<file path="src/rtl/panda_axis_icb_writer_if.sv">
// Bundles the AXIS slave-side and ICB master-side signals of the
// stream-to-memory writer. One instance carries both buses; each side of
// the connection picks the modport matching its role.
interface panda_axis_icb_writer_if #(
  parameter int DATA_WIDTH = 32,
  parameter int ADDR_WIDTH = 32
);
  localparam int KEEP_WIDTH = DATA_WIDTH / 8;

  // AXIS stream
  logic [DATA_WIDTH-1:0] s_axis_data;
  logic [KEEP_WIDTH-1:0] s_axis_keep;
  logic                  s_axis_last;
  logic                  s_axis_valid;
  logic                  s_axis_ready;

  // ICB command / response
  logic [ADDR_WIDTH-1:0] m_icb_cmd_addr;
  logic                  m_icb_cmd_read;
  logic [DATA_WIDTH-1:0] m_icb_cmd_wdata;
  logic [KEEP_WIDTH-1:0] m_icb_cmd_wmask;
  logic                  m_icb_cmd_valid;
  logic                  m_icb_cmd_ready;
  logic [DATA_WIDTH-1:0] m_icb_rsp_rdata;
  logic                  m_icb_rsp_err;
  logic                  m_icb_rsp_valid;
  logic                  m_icb_rsp_ready;

  // Stream consumer (the writer)
  modport axis_slave (
    input  s_axis_data, s_axis_keep, s_axis_last, s_axis_valid,
    output s_axis_ready
  );

  // Stream producer
  modport axis_master (
    output s_axis_data, s_axis_keep, s_axis_last, s_axis_valid,
    input  s_axis_ready
  );

  // Bus initiator (the writer)
  modport icb_master (
    output m_icb_cmd_addr, m_icb_cmd_read, m_icb_cmd_wdata, m_icb_cmd_wmask,
           m_icb_cmd_valid, m_icb_rsp_ready,
    input  m_icb_cmd_ready, m_icb_rsp_rdata, m_icb_rsp_err, m_icb_rsp_valid
  );

  // Memory / interconnect target
  modport icb_slave (
    input  m_icb_cmd_addr, m_icb_cmd_read, m_icb_cmd_wdata, m_icb_cmd_wmask,
           m_icb_cmd_valid, m_icb_rsp_ready,
    output m_icb_cmd_ready, m_icb_rsp_rdata, m_icb_rsp_err, m_icb_rsp_valid
  );
endinterface

</file>
<file path="src/rtl/panda_axis_icb_writer.sv">
// Stream-to-memory write stage: every accepted AXIS beat becomes one ICB
// write to the next word address after a programmed base. In-flight writes
// are bounded by OST_MAX; responses are collected for done/err reporting.
module panda_axis_icb_writer #(
  parameter int DATA_WIDTH = 32,
  parameter int ADDR_WIDTH = 32,
  parameter int OST_MAX    = 4
) (
  input  logic                  clk,
  input  logic                  rst_n,
  input  logic                  start,
  input  logic [ADDR_WIDTH-1:0] base_addr,
  output logic                  busy,
  output logic                  done,
  output logic                  err,
  output logic [15:0]           beat_cnt,
  panda_axis_icb_writer_if.axis_slave s_axis,
  panda_axis_icb_writer_if.icb_master m_icb
);
  localparam int KEEP_WIDTH = DATA_WIDTH / 8;
  localparam int CNT_W      = 4;  // holds OST_MAX up to 15
  localparam logic [ADDR_WIDTH-1:0] ADDR_STEP = ADDR_WIDTH'(KEEP_WIDTH);
  localparam logic [CNT_W-1:0]      OST_LIM   = CNT_W'(OST_MAX);

  typedef enum logic [1:0] {
    S_IDLE  = 2'd0,
    S_RUN   = 2'd1,
    S_DRAIN = 2'd2
  } state_e;

  state_e                state_q, state_d;
  logic [ADDR_WIDTH-1:0] addr_q, addr_d;
  logic                  cmd_valid_q, cmd_valid_d;
  logic [ADDR_WIDTH-1:0] cmd_addr_q, cmd_addr_d;
  logic [DATA_WIDTH-1:0] cmd_wdata_q, cmd_wdata_d;
  logic [KEEP_WIDTH-1:0] cmd_wmask_q, cmd_wmask_d;
  logic [CNT_W-1:0]      inflight_q, inflight_d;
  logic [15:0]           beat_cnt_q, beat_cnt_d;
  logic                  err_q, err_d;
  logic                  busy_q, busy_d;
  logic                  done_q, done_d;

  logic axis_ready, rsp_ready;
  logic axis_hs, cmd_hs, rsp_hs;

  // Read data is meaningless for a write-only stage.
  logic unused_rdata;
  assign unused_rdata = ^m_icb.m_icb_rsp_rdata;

  // Ready terms: a beat may enter only when the command slot frees this
  // cycle and the outstanding budget has room.
  assign axis_ready = (state_q == S_RUN) && (!cmd_valid_q || m_icb.m_icb_cmd_ready)
                      && (inflight_q < OST_LIM);
  assign rsp_ready  = (state_q != S_IDLE);
  assign axis_hs    = s_axis.s_axis_valid && axis_ready;
  assign cmd_hs     = cmd_valid_q && m_icb.m_icb_cmd_ready;
  assign rsp_hs     = m_icb.m_icb_rsp_valid && rsp_ready;

  // Next-state computation for the FSM and the command/accounting datapath.
  always_comb begin
    // NOTE: every _d gets a default first, so no path can leave one unassigned and infer a latch.
    state_d     = state_q;
    addr_d      = addr_q;
    cmd_valid_d = cmd_valid_q;
    cmd_addr_d  = cmd_addr_q;
    cmd_wdata_d = cmd_wdata_q;
    cmd_wmask_d = cmd_wmask_q;
    inflight_d  = inflight_q;
    beat_cnt_d  = beat_cnt_q;
    err_d       = err_q;

    if (axis_hs) begin
      cmd_valid_d = 1'b1;
      cmd_addr_d  = addr_q;
      cmd_wdata_d = s_axis.s_axis_data;
      cmd_wmask_d = s_axis.s_axis_keep;
      addr_d      = addr_q + ADDR_STEP;
      beat_cnt_d  = beat_cnt_q + 16'd1;
    end else if (cmd_hs) begin
      cmd_valid_d = 1'b0;
    end

    unique case ({axis_hs, rsp_hs})
      2'b10:   inflight_d = inflight_q + CNT_W'(1);
      2'b01:   inflight_d = inflight_q - CNT_W'(1);
      default: inflight_d = inflight_q;
    endcase

    if (rsp_hs) err_d = err_q | m_icb.m_icb_rsp_err;

    unique case (state_q)
      S_IDLE: begin
        if (start) begin
          state_d    = S_RUN;
          addr_d     = base_addr;
          err_d      = 1'b0;
          beat_cnt_d = 16'd0;
        end
      end
      S_RUN: begin
        if (axis_hs && s_axis.s_axis_last) state_d = S_DRAIN;
      end
      S_DRAIN: begin
        if (!cmd_valid_d && (inflight_d == '0)) state_d = S_IDLE;
      end
      default: state_d = S_IDLE;
    endcase

    busy_d = (state_d != S_IDLE);
    done_d = (state_q == S_DRAIN) && (state_d == S_IDLE);
  end

  // State register with synchronous active-low reset.
  always_ff @(posedge clk) begin
    if (!rst_n) begin
      // NOTE: the command payload registers are reset too, so the bus shows zeros rather than stale data after reset.
      state_q     <= S_IDLE;
      addr_q      <= '0;
      cmd_valid_q <= 1'b0;
      cmd_addr_q  <= '0;
      cmd_wdata_q <= '0;
      cmd_wmask_q <= '0;
      inflight_q  <= '0;
      beat_cnt_q  <= 16'd0;
      err_q       <= 1'b0;
      busy_q      <= 1'b0;
      done_q      <= 1'b0;
    end else begin
      // NOTE: non-blocking assignments so every flop samples pre-edge values regardless of statement order.
      state_q     <= state_d;
      addr_q      <= addr_d;
      cmd_valid_q <= cmd_valid_d;
      cmd_addr_q  <= cmd_addr_d;
      cmd_wdata_q <= cmd_wdata_d;
      cmd_wmask_q <= cmd_wmask_d;
      inflight_q  <= inflight_d;
      beat_cnt_q  <= beat_cnt_d;
      err_q       <= err_d;
      busy_q      <= busy_d;
      done_q      <= done_d;
    end
  end

  assign busy                  = busy_q;
  assign done                  = done_q;
  assign err                   = err_q;
  assign beat_cnt              = beat_cnt_q;
  assign s_axis.s_axis_ready   = axis_ready;
  assign m_icb.m_icb_cmd_addr  = cmd_addr_q;
  assign m_icb.m_icb_cmd_read  = 1'b0;
  assign m_icb.m_icb_cmd_wdata = cmd_wdata_q;
  assign m_icb.m_icb_cmd_wmask = cmd_wmask_q;
  assign m_icb.m_icb_cmd_valid = cmd_valid_q;
  assign m_icb.m_icb_rsp_ready = rsp_ready;
endmodule

</file>
<file path="src/flat_wrapper.sv">
// flat-port wrapper written by rule: the top's interface ports become plain ports
module panda_axis_icb_writer_flat 
#(
  parameter int DATA_WIDTH = 32,
  parameter int ADDR_WIDTH = 32,
  parameter int OST_MAX    = 4
)
  (clk, rst_n, start, base_addr, busy, done, err, beat_cnt, s_axis_s_axis_data, s_axis_s_axis_keep, s_axis_s_axis_last, s_axis_s_axis_valid, s_axis_s_axis_ready, m_icb_m_icb_cmd_addr, m_icb_m_icb_cmd_read, m_icb_m_icb_cmd_wdata, m_icb_m_icb_cmd_wmask, m_icb_m_icb_cmd_valid, m_icb_m_icb_rsp_ready, m_icb_m_icb_cmd_ready, m_icb_m_icb_rsp_rdata, m_icb_m_icb_rsp_err, m_icb_m_icb_rsp_valid);
  panda_axis_icb_writer_if #(.DATA_WIDTH(DATA_WIDTH), .ADDR_WIDTH(ADDR_WIDTH)) s_axis_i ();
  panda_axis_icb_writer_if #(.DATA_WIDTH(DATA_WIDTH), .ADDR_WIDTH(ADDR_WIDTH)) m_icb_i ();
  input  logic clk;
  input  logic rst_n;
  input  logic start;
  input  logic [ADDR_WIDTH-1:0] base_addr;
  output logic busy;
  output logic done;
  output logic err;
  output logic [15:0] beat_cnt;
  input wire logic [$bits(s_axis_i.s_axis_data)-1:0] s_axis_s_axis_data;
  input wire logic [$bits(s_axis_i.s_axis_keep)-1:0] s_axis_s_axis_keep;
  input wire logic [$bits(s_axis_i.s_axis_last)-1:0] s_axis_s_axis_last;
  input wire logic [$bits(s_axis_i.s_axis_valid)-1:0] s_axis_s_axis_valid;
  output wire logic [$bits(s_axis_i.s_axis_ready)-1:0] s_axis_s_axis_ready;
  output wire logic [$bits(m_icb_i.m_icb_cmd_addr)-1:0] m_icb_m_icb_cmd_addr;
  output wire logic [$bits(m_icb_i.m_icb_cmd_read)-1:0] m_icb_m_icb_cmd_read;
  output wire logic [$bits(m_icb_i.m_icb_cmd_wdata)-1:0] m_icb_m_icb_cmd_wdata;
  output wire logic [$bits(m_icb_i.m_icb_cmd_wmask)-1:0] m_icb_m_icb_cmd_wmask;
  output wire logic [$bits(m_icb_i.m_icb_cmd_valid)-1:0] m_icb_m_icb_cmd_valid;
  output wire logic [$bits(m_icb_i.m_icb_rsp_ready)-1:0] m_icb_m_icb_rsp_ready;
  input wire logic [$bits(m_icb_i.m_icb_cmd_ready)-1:0] m_icb_m_icb_cmd_ready;
  input wire logic [$bits(m_icb_i.m_icb_rsp_rdata)-1:0] m_icb_m_icb_rsp_rdata;
  input wire logic [$bits(m_icb_i.m_icb_rsp_err)-1:0] m_icb_m_icb_rsp_err;
  input wire logic [$bits(m_icb_i.m_icb_rsp_valid)-1:0] m_icb_m_icb_rsp_valid;
  assign s_axis_i.s_axis_data = s_axis_s_axis_data;
  assign s_axis_i.s_axis_keep = s_axis_s_axis_keep;
  assign s_axis_i.s_axis_last = s_axis_s_axis_last;
  assign s_axis_i.s_axis_valid = s_axis_s_axis_valid;
  assign s_axis_s_axis_ready = s_axis_i.s_axis_ready;
  assign m_icb_m_icb_cmd_addr = m_icb_i.m_icb_cmd_addr;
  assign m_icb_m_icb_cmd_read = m_icb_i.m_icb_cmd_read;
  assign m_icb_m_icb_cmd_wdata = m_icb_i.m_icb_cmd_wdata;
  assign m_icb_m_icb_cmd_wmask = m_icb_i.m_icb_cmd_wmask;
  assign m_icb_m_icb_cmd_valid = m_icb_i.m_icb_cmd_valid;
  assign m_icb_m_icb_rsp_ready = m_icb_i.m_icb_rsp_ready;
  assign m_icb_i.m_icb_cmd_ready = m_icb_m_icb_cmd_ready;
  assign m_icb_i.m_icb_rsp_rdata = m_icb_m_icb_rsp_rdata;
  assign m_icb_i.m_icb_rsp_err = m_icb_m_icb_rsp_err;
  assign m_icb_i.m_icb_rsp_valid = m_icb_m_icb_rsp_valid;
  panda_axis_icb_writer #(.DATA_WIDTH(DATA_WIDTH), .ADDR_WIDTH(ADDR_WIDTH), .OST_MAX(OST_MAX)) u_core (.clk(clk), .rst_n(rst_n), .start(start), .base_addr(base_addr), .busy(busy), .done(done), .err(err), .beat_cnt(beat_cnt), .s_axis(s_axis_i), .m_icb(m_icb_i));
endmodule
</file>
<file path="config.mk">
export PLATFORM = ihp-sg13g2
export DESIGN_NAME = panda_axis_icb_writer_flat
export DESIGN_NICKNAME = d
export VERILOG_FILES = /design/src/rtl/panda_axis_icb_writer_if.sv /design/src/rtl/panda_axis_icb_writer.sv /design/src/flat_wrapper.sv
export SDC_FILE = /design/constraint.sdc
export NUM_CORES = 1
export LEC_CHECK = 0
export ABC_AREA = 1
export CAP_MARGIN = 30
export CORE_MARGIN = 17
export CORE_UTILIZATION = 55
export DETAILED_ROUTE_END_ITERATION = 10
export DONT_BUFFER_PORTS = 1
export GPL_TIMING_DRIVEN = 0
export PLACE_DENSITY = 0.77
export SLEW_MARGIN = 20
export SYNTH_ARGS = -nofsm -noshare
export SYNTH_HDL_FRONTEND = slang
export SYNTH_SLANG_ARGS = --single-unit
</file>
<file path="constraint.sdc">
create_clock -name clk -period 3.59 [get_ports clk]
set_input_delay 0.8975 -clock clk [delete_from_list [all_inputs] [get_ports clk]]
set_output_delay 0.8975 -clock clk [all_outputs]
set_load 0.03 [all_outputs]
</file>
**After elaboration in Yosys (flattened, before gate mapping)**

Index checks and enable logic that the tools add are counted.

- Register bits: 126
- Logic and storage cells: 53

- Reduce and logical (&&, ||, !) cells: 16
- Magnitude comparators: 1
- Bitwise logic cells: 1
- Muxes and demuxes: 16
- Add/subtract/negate cells: 4
- Equality and inequality tests: 4

Operators with widths:

| cell | number |
|---|---|
| $mux W32 | 3 |
| $mux W16 | 3 |
| $add A32 B3 Y32 const B | 1 |
| $add A16 B1 Y16 const B | 1 |
| $logic_and A1 B1 Y1 | 8 |
| $pmux W4 S2 | 1 |
| $mux W2 | 3 |
| $pmux W2 S3 | 1 |
| $mux W1 | 5 |
| $add A4 B1 Y4 const B | 1 |
| $eq A2 B1 Y1 const B | 2 |
| $eq A2 B2 Y1 const B | 2 |
| $logic_not A2 Y1 | 2 |
| $logic_not A4 Y1 | 1 |
| $lt A4 B3 Y1 const B | 1 |
| $reduce_bool A2 Y1 | 2 |
| $sub A4 B1 Y4 const B | 1 |
| $logic_not A1 Y1 | 2 |
| $logic_or A1 B1 Y1 | 1 |
| $or A1 B1 Y1 | 1 |

**Depth between registers and ports, before layout**

Gate-level depths: netlist of run 1.

- Word-level depth: 13
- Gate-level depth with buffers: 35
- Mapped depth without buffers: 35

**Worst setup path after synthesis of run 1**

Ideal clock, no wire load.

- Path type: input-to-reg
- Start: input port m_icb_m_icb_cmd_ready
- End: register u_core.addr_q[31]
- Path buffers: 1
- Arrival time: 3.294 ns
- Setup slack: 0.177 ns
- Required time: 3.470 ns
- Cell stages on the path: 18
- Library setup time: 0.120 ns
- Path through: inv_1 > nand2_1 > nand2_1 > nor3_2 > nand4_1 > nor3_2 > nand4_1 > nor3_2 > nand4_1 > nor3_2 > nand4_1 > nor3_2 > nand4_1 > buf_1 > nor3_1 > nand3_1 > nor2b_1 > nor2b_1

- Word-level cells in the longest chain between the ends: 7

Ends and longest elaborated chain:

| item | RTL line | RTL |
|---|---|---|
| start: declaration | flat_wrapper.sv:30 | `input wire logic [$bits(m_icb_i.m_icb_cmd_ready)-1:0] m_icb_m_icb_cmd_ready;` |
| $logic_or A1 B1 Y1 (*) | panda_axis_icb_writer.sv:52 | `assign axis_ready = (state_q == S_RUN) && (!cmd_valid_q \|\| m_icb.m_icb_cmd_ready)` |
| $logic_and A1 B1 Y1 (*) | panda_axis_icb_writer.sv:52 |  |
| $logic_and A1 B1 Y1 (*) | panda_axis_icb_writer.sv:53 | `&& (inflight_q < OST_LIM);` |
| $logic_and A1 B1 Y1 (*) | panda_axis_icb_writer.sv:55 | `assign axis_hs = s_axis.s_axis_valid && axis_ready;` |
| $mux W32 (*) | panda_axis_icb_writer.sv:72 | `if (axis_hs) begin` |
| $mux W32 | panda_axis_icb_writer.sv:93 | `if (start) begin` |
| $mux W32 (*) | panda_axis_icb_writer.sv:91 | `unique case (state_q)` |
| end signal: assignment | panda_axis_icb_writer.sv:131 | `addr_q <= addr_d;` |
| end: declaration | panda_axis_icb_writer.sv:32 | `logic [ADDR_WIDTH-1:0] addr_q, addr_d;` |

Mark *: on every way between the ends. The rest lies on a longest branch, timed or not.
A chain may end at the register's enable or synchronous reset.

**Worst setup path in the final report of run 1**

Same ends and word-level chain as after synthesis.

==> results of run 1 <==
==> cells in the mapped netlist, types with 4 or more instances <==
| cell | number | area (µm²) |
|---|---|---|
| dfrbpq_1 | 126 | 6170 |
| o21ai_1 | 108 | 980 |
| a21oi_1 | 105 | 953 |
| inv_1 | 94 | 512 |
| buf_1 | 37 | 269 |
| nand2_1 | 32 | 232 |
| nor2_1 | 30 | 218 |
| xnor2_1 | 22 | 319 |
| nor3_1 | 17 | 154 |
| nand2b_1 | 8 | 72.6 |
| nor3_2 | 6 | 98.0 |
| and2_1 | 5 | 45.4 |
| nand4_1 | 5 | 54.4 |
| nor2b_1 | 5 | 45.4 |
| nand3_1 | 4 | 36.3 |
==> tightest hold or removal path: stages, from the launching register on <==
cell      delay [ns]
dfrbpq_1        0.19
inv_1           0.04
a21oi_1         0.05
==> state kept, by name, indices dropped and copies added, names as in the netlist <==
register and cells:
u_core.m_icb.m_icb_cmd_wdata 32, u_core.addr_q 32, u_core.inflight_q 4, u_core.m_icb.m_icb_cmd_addr 32, u_core.m_icb.m_icb_cmd_wmask 4, u_core.busy 1, u_core.beat_cnt 16, u_core.done 1
u_core.err 1, u_core.m_icb.m_icb_cmd_valid 1, u_core.state_q 2
==> power breakdown <==
part           internal [mW]  switching (mW)  total, mW
Combinational         0.0842           0.172      0.256
Clock                  0.662           0.404       1.07
Sequential              2.06           0.133       2.20
Total                   2.81           0.709       3.52
==> cell type report <==
cell class              count  area, µm²
plain buffers              37        269
clock buffers              49        856
clock inverters             2       10.9
fillers                   859       5660
inverters                  95        519
multi-input cells         354       3290
flip-flops and latches    126       6170
tie cells                 127        922
repair buffers             45        334
==> cells by family (layout without fill, tap and decap cells) <==
logic type                Yosys count  after routing  synth area share [%]
xor gates and xnor gates           23             23                  3.25
and+or+nand+nor                   114            114                  9.51
buffers and inverters             132            228                  7.67
AOI/OAI and AO/OA                 217            217                  19.3
DFF                               126            126                  60.1
other                               2            127                 0.141
==> worst max-delay path by stage <==
stage,end,depth (start not counted)
CTS,u_core.addr_q[31],19
global route,u_core.addr_q[31],23
global placement,u_core.addr_q[31],19
detailed placement,u_core.addr_q[31],18
floorplan,u_core.addr_q[31],18
finish,u_core.addr_q[31],22
==> layer usage <==
layer	global-route usage, %	vias to the layer above	routed length (µm)
Metal1	-	2430	-
Metal2	25.0	2180	11300
Metal3	15.8	95	9740
Metal4	0.125	2	529
Metal5	0	-	6
==> through the flow <==
stage	setup TNS [ns]	instance area, µm²	instances
CTS	0	12300	826
global placement	-2.68	11200	739
finish	0	12400	835
floorplan	0	11200	739
global route	0	12400	835
detailed placement	-3.67	11400	773
==> what timing repair did <==
| action | 4_1_cts | 5_1_grt |
|---|---|---|
| endpoints found under the hold margin | 0 | 0 |
| setup buffers | 2 | 9 |
| endpoints found under the setup margin | 6 | 9 |
| resized for setup | 0 | 0 |
| pin swaps | 2 | 3 |
==> impl_metrics.csv, run 1 <==
group,metric,value,unit
clock_network,cts_max_level,5,
die,fp.dieH,171,µm
global_route,grt_max_degree,17,
clock_network,hold_buffers,0,
detailed_routing,totalWireLength,21.5,mm
setup_path,critPathLaunch,"m_icb_m_icb_cmd_ready",
min_path,whs_path_depth,2,
layout,mostFrequentLayoutCells,"dfrbpq_1, tiehi, o21ai_1",
logic_synthesis,yosys_warnings,1,
job,max_cap_viol_count,0,
die,die_w,171,µm
setup_path,reg2reg_depth,21,
status,violations,"max-fanout violations",
sta,max_freq,304,MHz
setup_path,path_max_fanout,6,
logic_synthesis,avgSynthCellArea,16.7,µm²
sta,finalSetupViolCount,0,
detailed_routing,viasPerCell,5.64,
place,detailedPlace.worstSlack,-0.532,ns
logic_synthesis,synth_ff_type,"dfrbpq_1",
pwr,p_per_area,284,nW/µm²
detailed_routing,dr.pass1.iters,4,
clock_network,clkSlewWorstSetupHoldPaths,0.04,ns
setup_path,endpoint_kind,"register",
detailed_routing,wl_per_cell,25.8,µm
sta,period_needed,3.29,ns
setup_path,critPathTopFamily,"simple AND/OR/NAND/NOR gates",
die,fp-row-count,35,
setup_path,cp_cell_sequence,"inv_1 > nand2_1 > nand2_1 > nor3_2 > nand4_1 > buf_2 > nor3_2 > nand4_1 > buf_2 > nor3_2 > nand4_1 > buf_2 > nor3_2 > nand4_1 > buf_2 > nor3_2 > nand4_1 > buf_1 > nor3_1 > nand3_1 > nor2b_1 > nor2b_1",
setup_path,cp_slowest_cell,"nor3_2",
logic_synthesis,synth_cells,614,
pwr,p_leak,416,nW
layout,antenna_cells,0,
detailed_routing,via_count,4707,
sta,worstMarginPinSlew,0.294,ns
setup_path,r2r-end,"u_core.addr_q[31]",
min_path,min_path_type,"register to register",
detailed_routing,ant_nets,0,
clock_network,cts_root_buf,"buf_4",
clock_network,insertion_delay,0.42,ns
setup_path,cpPeakStageDelay,0.22,ns
sta,final-max-slew-violation-count,0,
sta,grt_setup_unrepaired,"false",
setup_path,arrival,3.59,ns
clock_network,cts_tree,"done",
min_path,min_delay_worst_endpoint,"u_core.m_icb.m_icb_cmd_addr[14]",
layout,drive_gt1_share,7.19,%
clock_network,cts.path.max_buffers,3,
setup_path,worst-r2r-setup-slack,0.51,ns
die,io-pin-count,199,
global_route,grt.total_usage,9.98,%
pwr,p_total,3.52,mW
layout,nNetsFinal,943,
status,outcome,"finished with violations",
layout,final_util,68.6,%
sta,hold_viol,0,
die,dieArea,29100,µm²
global_route,grt_pass1_wl,32.9,mm
sta,fin_worst_skew,0.00806,ns
global_route,grt_antenna_before_repair,0,
global_route,overflow,0,
logic_synthesis,synth_cell_types,23,
place,dp_hpwl,16.9,mm
setup_path,startpoint_type,"input pin",
die,start_util,56.9,%
logic_synthesis,ys_seq_elements,126,
setup_path,crit_type,"input pin to register",
pwr,ir_worst_vdd,2.50,mV
logic_synthesis,netlist_area,10300,µm²
global_route,first_global_vias,4859,
sta,holdWs,0.304,ns
setup_path,r2r_start,"u_core.m_icb.m_icb_cmd_valid",
logic_synthesis,ys_seq_area_share,60.1,%
layout,area_growth,20.5,%
place,io_buffers,0,
die,n_tap_cell,0,
setup_path,crit_required,3.90,ns
sta,drv_fanout,1,
clock_network,cts_num_sinks,126,
detailed_routing,drc_errors,0,
sta,setup_slack,0.303,ns
detailed_routing,drtIter0Drc,215,
sta,slew_headroom,88.3,%
place,gp_congestion,0.516,
die,core-area,18000,µm²
sta,finalCritPeriodShare,91.6,%
setup_path,critPathBufInv,6,
min_path,hp-start,"u_core.addr_q[14]",
clock_network,numCtsBuffers,49,
Power figures use the tool's default switching activity.
==> inputs of run 2 (changes only) <==
--- a/config.mk
+++ b/config.mk
@@ -12,7 +12,9 @@
 export DETAILED_ROUTE_END_ITERATION = 10
 export DONT_BUFFER_PORTS = 1
 export GPL_TIMING_DRIVEN = 0
+export MAX_ROUTING_LAYER = Metal4
 export PLACE_DENSITY = 0.77
+export SKIP_CTS_REPAIR_TIMING = 1
 export SLEW_MARGIN = 20
 export SYNTH_ARGS = -nofsm -noshare
 export SYNTH_HDL_FRONTEND = slang
==> run 2 against run 1 <==
The flow still finishes with violations (max-fanout violations). Worst setup slack better by 0.016 ns. Die area stayed put. Clock skew hardly changed. Clock-buffer cell count stayed put. Register-to-register slack hardly changed. Highest routed layer is now Metal4.
==> impl_metrics.csv, run 2 (same netlist as run 1, synthesis figures left out) <==
group,metric,value,unit
sta,finalCritPeriodShare,91.1,%
die,n_tap_cell,0,
pwr,p_total,3.52,mW
clock_network,clkSlewWorstSetupHoldPaths,0.04,ns
global_route,overflow,0,
die,core-area,18000,µm²
clock_network,cts_num_sinks,126,
setup_path,r2r_start,"u_core.m_icb.m_icb_cmd_valid",
detailed_routing,wl_per_cell,25.7,µm
pwr,p_per_area,284,nW/µm²
die,start_util,56.9,%
min_path,min_delay_worst_endpoint,"u_core.m_icb.m_icb_cmd_addr[19]",
setup_path,r2r-end,"u_core.addr_q[31]",
layout,antenna_cells,0,
global_route,grt_antenna_before_repair,0,
global_route,grt_max_degree,17,
sta,holdWs,0.306,ns
clock_network,numCtsBuffers,49,
global_route,first_global_vias,4875,
die,fp.dieH,171,µm
layout,nNetsFinal,944,
clock_network,cts_root_buf,"buf_4",
min_path,hp-start,"u_core.addr_q[19]",
pwr,p_leak,415,nW
die,dieArea,29100,µm²
setup_path,startpoint_type,"input pin",
sta,worstMarginPinSlew,0.294,ns
sta,grt_setup_unrepaired,"false",
setup_path,worst-r2r-setup-slack,0.52,ns
detailed_routing,via_count,4649,
detailed_routing,drtIter0Drc,211,
die,io-pin-count,199,
setup_path,crit_required,3.90,ns
min_path,min_path_type,"register to register",
setup_path,arrival,3.58,ns
global_route,grt.total_usage,13.8,%
sta,slew_headroom,88.3,%
clock_network,insertion_delay,0.42,ns
sta,hold_viol,0,
sta,max_freq,306,MHz
pwr,ir_worst_vdd,2.51,mV
layout,area_growth,20.7,%
place,detailedPlace.worstSlack,-0.532,ns
sta,setup_slack,0.319,ns
sta,drv_fanout,1,
place,dp_hpwl,16.9,mm
die,die_w,171,µm
detailed_routing,drc_errors,0,
clock_network,cts_tree,"done",
layout,final_util,68.7,%
clock_network,cts.path.max_buffers,3,
layout,drive_gt1_share,7.18,%
place,dpl.cell_count,773,
status,outcome,"finished with violations",
setup_path,crit_type,"input pin to register",
layout,fin_cells,836,
setup_path,endpoint_kind,"register",
sta,fin_worst_skew,0.00761,ns
status,violations,"max-fanout violations",
detailed_routing,dr.pass1.iters,4,
place,gp_congestion,0.642,
die,fp-row-count,35,
place,io_buffers,0,
sta,period_needed,3.27,ns
sta,finalSetupViolCount,0,
job,max_cap_viol_count,0,
detailed_routing,viasPerCell,5.56,
detailed_routing,ant_nets,0,
detailed_routing,totalWireLength,21.5,mm
min_path,whs_path_depth,2,
sta,final-max-slew-violation-count,0,
clock_network,cts_max_level,5,
global_route,grt_pass1_wl,33.0,mm
setup_path,path_max_fanout,6,
layout,mostFrequentLayoutCells,"dfrbpq_1, tiehi, o21ai_1",
setup_path,reg2reg_depth,21,
## run 2: cell count changes in the layout (fill, tap and decap cells not counted), sizes merged
cell / before / now
buf: 131 / 132
## run 2: worst max-delay path by stage
stage,cells past startpoint,slack [ns],start,end
final,22,0.32,m_icb_m_icb_cmd_ready,u_core.addr_q[31]
after global routing,23,0.04,m_icb_m_icb_cmd_ready,u_core.addr_q[31]
after CTS,18,-0.13,m_icb_m_icb_cmd_ready,u_core.addr_q[31]
after detailed placement,18,-0.53,m_icb_m_icb_cmd_ready,u_core.addr_q[31]
after global placement,19,-0.44,m_icb_m_icb_cmd_ready,u_core.addr_q[31]
after floorplan,18,0.18,m_icb_m_icb_cmd_ready,u_core.addr_q[31]
## run 2: metal layers
layer	global-route usage, %	wire, µm	vias up	share of wire, %
Metal1	-	-	2431	-
Metal3	15.7	9690	104	45
Metal2	25.1	11100	2114	52
Metal5	-	0	-	0
Metal4	0.125	624	0	2.9
## run 2: layout make-up
class / count / area [µm²]
flip-flops and latches: 126 / 6170
fillers: 861 / 5650
multi-input cells: 354 / 3290
tie cells: 127 / 922
clock buffers: 49 / 856
inverters: 95 / 519
repair buffers: 46 / 347
plain buffers: 37 / 269
clock inverters: 2 / 10.9
## run 2: power breakdown
| group | switching (mW) | total [mW] | internal, mW |
|---|---|---|---|
| Combinational | 0.171 | 0.255 | 0.0842 |
| Sequential | 0.133 | 2.20 | 2.06 |
| Clock | 0.406 | 1.07 | 0.662 |
| Total | 0.710 | 3.52 | 2.81 |
## run 2: stage by stage
step | setup TNS, ns | area, µm²
floorplan | 0 | 11200
global placement | -2.68 | 11200
detailed placement | -3.67 | 11400
CTS | -0.395 | 12300
global route | 0 | 12400
finish | 0 | 12400
## run 2: worst max-delay path, stage by stage
cell and delay (ns):
inv_1 0.02, nand2_1 0.05, nand2_1 0.09, nor3_2 0.22, nand4_1 0.15, buf_2 0.12
nor3_2 0.15, nand4_1 0.14, buf_2 0.12, nor3_2 0.13, nand4_1 0.14, buf_4 0.11
nor3_2 0.13, nand4_1 0.14, buf_2 0.12, nor3_2 0.15, nand4_1 0.12, buf_1 0.14
nor3_1 0.17, nand3_1 0.11, nor2b_1 0.10, nor2b_1 0.04
==> inputs of run 3 (changes only) <==
--- a/config.mk
+++ b/config.mk
@@ -7,8 +7,10 @@
 export LEC_CHECK = 0
 export ABC_AREA = 1
 export CAP_MARGIN = 30
+export CELL_PAD_IN_SITES_DETAIL_PLACEMENT = 1
+export CELL_PAD_IN_SITES_GLOBAL_PLACEMENT = 1
 export CORE_MARGIN = 17
-export CORE_UTILIZATION = 55
+export CORE_UTILIZATION = 43
 export DETAILED_ROUTE_END_ITERATION = 10
 export DONT_BUFFER_PORTS = 1
 export GPL_TIMING_DRIVEN = 0
==> constraint.sdc (replaced) <==
create_clock -name clk -period 2.8 [get_ports clk]
set_input_delay 0.7 -clock clk [delete_from_list [all_inputs] [get_ports clk]]
set_output_delay 0.7 -clock clk [all_outputs]
set_load 0.03 [all_outputs]
==> run 3 against run 2 <==
The flow finishes with violations (max-fanout violations, negative setup slack). Worst setup slack got worse by 0.80 ns. Clock power rose by 120%. Non-clock buffer count rose by 43. Cell count rose by 5.1%. Sequential power rose by 29%. Hold slack got worse by 0.012 ns. Critical path depth rose by 3. Clock-buffer cell count did not move. First-iteration DRC count fell by 0.95%. Clock skew rose by 0.013 ns. Combinational power rose by 61%. Critical endpoint is now s_axis_s_axis_ready. Highest routed layer unchanged.
==> impl_metrics.csv, run 3 (same netlist as run 1, synthesis figures left out) <==
group,metric,value,unit
status,outcome,"finished with violations",
status,violations,"max-fanout violations, negative setup slack",
setup_path,critPathTopFamily,"buffers and inverters",
detailed_routing,dr.pass1.iters,4,
sta,finalCritPeriodShare,117,%
sta,final-max-slew-violation-count,0,
setup_path,critPathBufInv,22,
min_path,min_path_type,"register to register",
sta,fin_worst_skew,0.0202,ns
sta,drv_fanout,1,
pwr,p_leak,601,nW
sta,setup_slack,-0.479,ns
die,fp.dieH,189,µm
place,io_buffers,0,
clock_network,cts_root_buf,"buf_8",
global_route,busiest_layer,"Metal2",
setup_path,cpPeakStageDelay,0.25,ns
detailed_routing,wl_per_cell,28.6,µm
die,fp-row-count,40,
detailed_routing,drc_errors,0,
setup_path,arrival,2.58,ns
setup_path,crit_required,2.10,ns
global_route,overflow,0,
layout,fillers,1565,
global_route,metal4_usage,0,%
sta,period_needed,3.28,ns
clock_network,cts_num_sinks,126,
die,n_tap_cell,0,
layout,mostFrequentLayoutCells,"dfrbpq_1, tiehi, buf_1",
sta,grt_setup_unrepaired,"true",
clock_network,numCtsBuffers,49,
place,dp_hpwl,19.0,mm
detailed_routing,ant_nets,0,
detailed_routing,totalWireLength,25.1,mm
global_route,use_metal3,14.4,%
layout,drive_gt1_share,10.2,%
setup_path,path_max_fanout,3,
sta,max_freq,305,MHz
sta,worstMarginPinSlew,0.309,ns
job,max_cap_viol_count,0,
setup_path,crit_type,"input pin to primary output",
clock_network,cts.path.max_buffers,3,
die,io-pin-count,199,
clock_network,cts_tree,"done",
setup_path,startpoint_type,"input pin",
layout,antenna_cells,0,
global_route,grt.total_usage,12.8,%
layout,final_util,57.7,%
clock_network,insertion_delay,0.38,ns
die,start_util,44.1,%
detailed_routing,viasPerCell,5.48,
setup_path,endpoint_kind,"primary output",
place,gp_congestion,0.647,
global_route,metal2_usage,23.7,%
layout,nNetsFinal,987,
pwr,p_per_area,416,nW/µm²
clock_network,clkSlewWorstSetupHoldPaths,0.02,ns
die,die_w,189,µm
global_route,grt_pass1_wl,37.2,mm
sta,holdWs,0.293,ns
die,core-area,23300,µm²
detailed_routing,drtIter0Drc,209,
die,dieArea,35500,µm²
global_route,first_global_vias,5075,
sta,hold_viol,0,
sta,slew_headroom,87.7,%
global_route,grt_antenna_before_repair,0,
sta,finalSetupViolCount,10,
global_route,grt_max_degree,17,
setup_path,cp_slowest_cell,"nor2_1",
detailed_routing,via_count,4814,
pwr,ir_worst_vdd,3.50,mV
layout,area_growth,31.0,%
setup_path,crit_path_frequent_cell,"buf_1",
clock_network,cts_max_level,5,
-- run 3: power breakdown --
part           switching, mW  internal, mW  total, mW
Sequential             0.173          2.65       2.83
Combinational          0.263         0.148      0.411
Clock                  0.667          1.69       2.36
Total                   1.10          4.49       5.60
-- run 3: final cells by class --
cell class,instances,area (µm²),area share [%]
Inverter,95,557,4.14
Clock buffer,49,1500,11.2
Multi-Input combinational cell,354,3340,24.8
Clock inverter,2,10.9,0.0809
Timing Repair Buffer,89,677,5.03
Tie cell,127,922,6.85
Sequential cell,126,6170,45.9
Buffer,37,270,2.01
-- run 3: tightest hold or removal path, cell delays in order (launching register included) --
cell      delay [ns]
dfrbpq_1        0.16
inv_1           0.04
a21oi_1         0.05
-- run 3: worst paths after layout --
kind | depth (start not counted) | start | end | slack (ns)
max reg2reg | 21 | u_core.m_icb.m_icb_cmd_valid | u_core.addr_q[28] | -0.22
min | 2 | u_core.addr_q[1] | u_core.addr_q[1] | 0.29
min reg2reg | 2 | u_core.addr_q[1] | u_core.addr_q[1] | 0.29
max | 25 | m_icb_m_icb_cmd_ready | s_axis_s_axis_ready | -0.48
-- run 3: per-stage QoR --
step	cells	setup TNS, ns	area [µm²]	setup slack, ns	power (mW)
floorplan	739	-2.29	11200	-0.350	3.05
global placement	739	-12.10	11200	-1.19	3.14
detailed placement	773	-14.06	11400	-1.27	3.18
CTS	824	-7.95	13000	-0.907	5.55
global route	879	-4.24	13500	-0.639	5.79
finish	879	-2.07	13500	-0.479	5.60
-- run 3: routing by layer --
metal,share of wire [%],wire [µm]
Metal5,0,0
Metal4,0.84,210
Metal3,44,10900
Metal2,56,14000
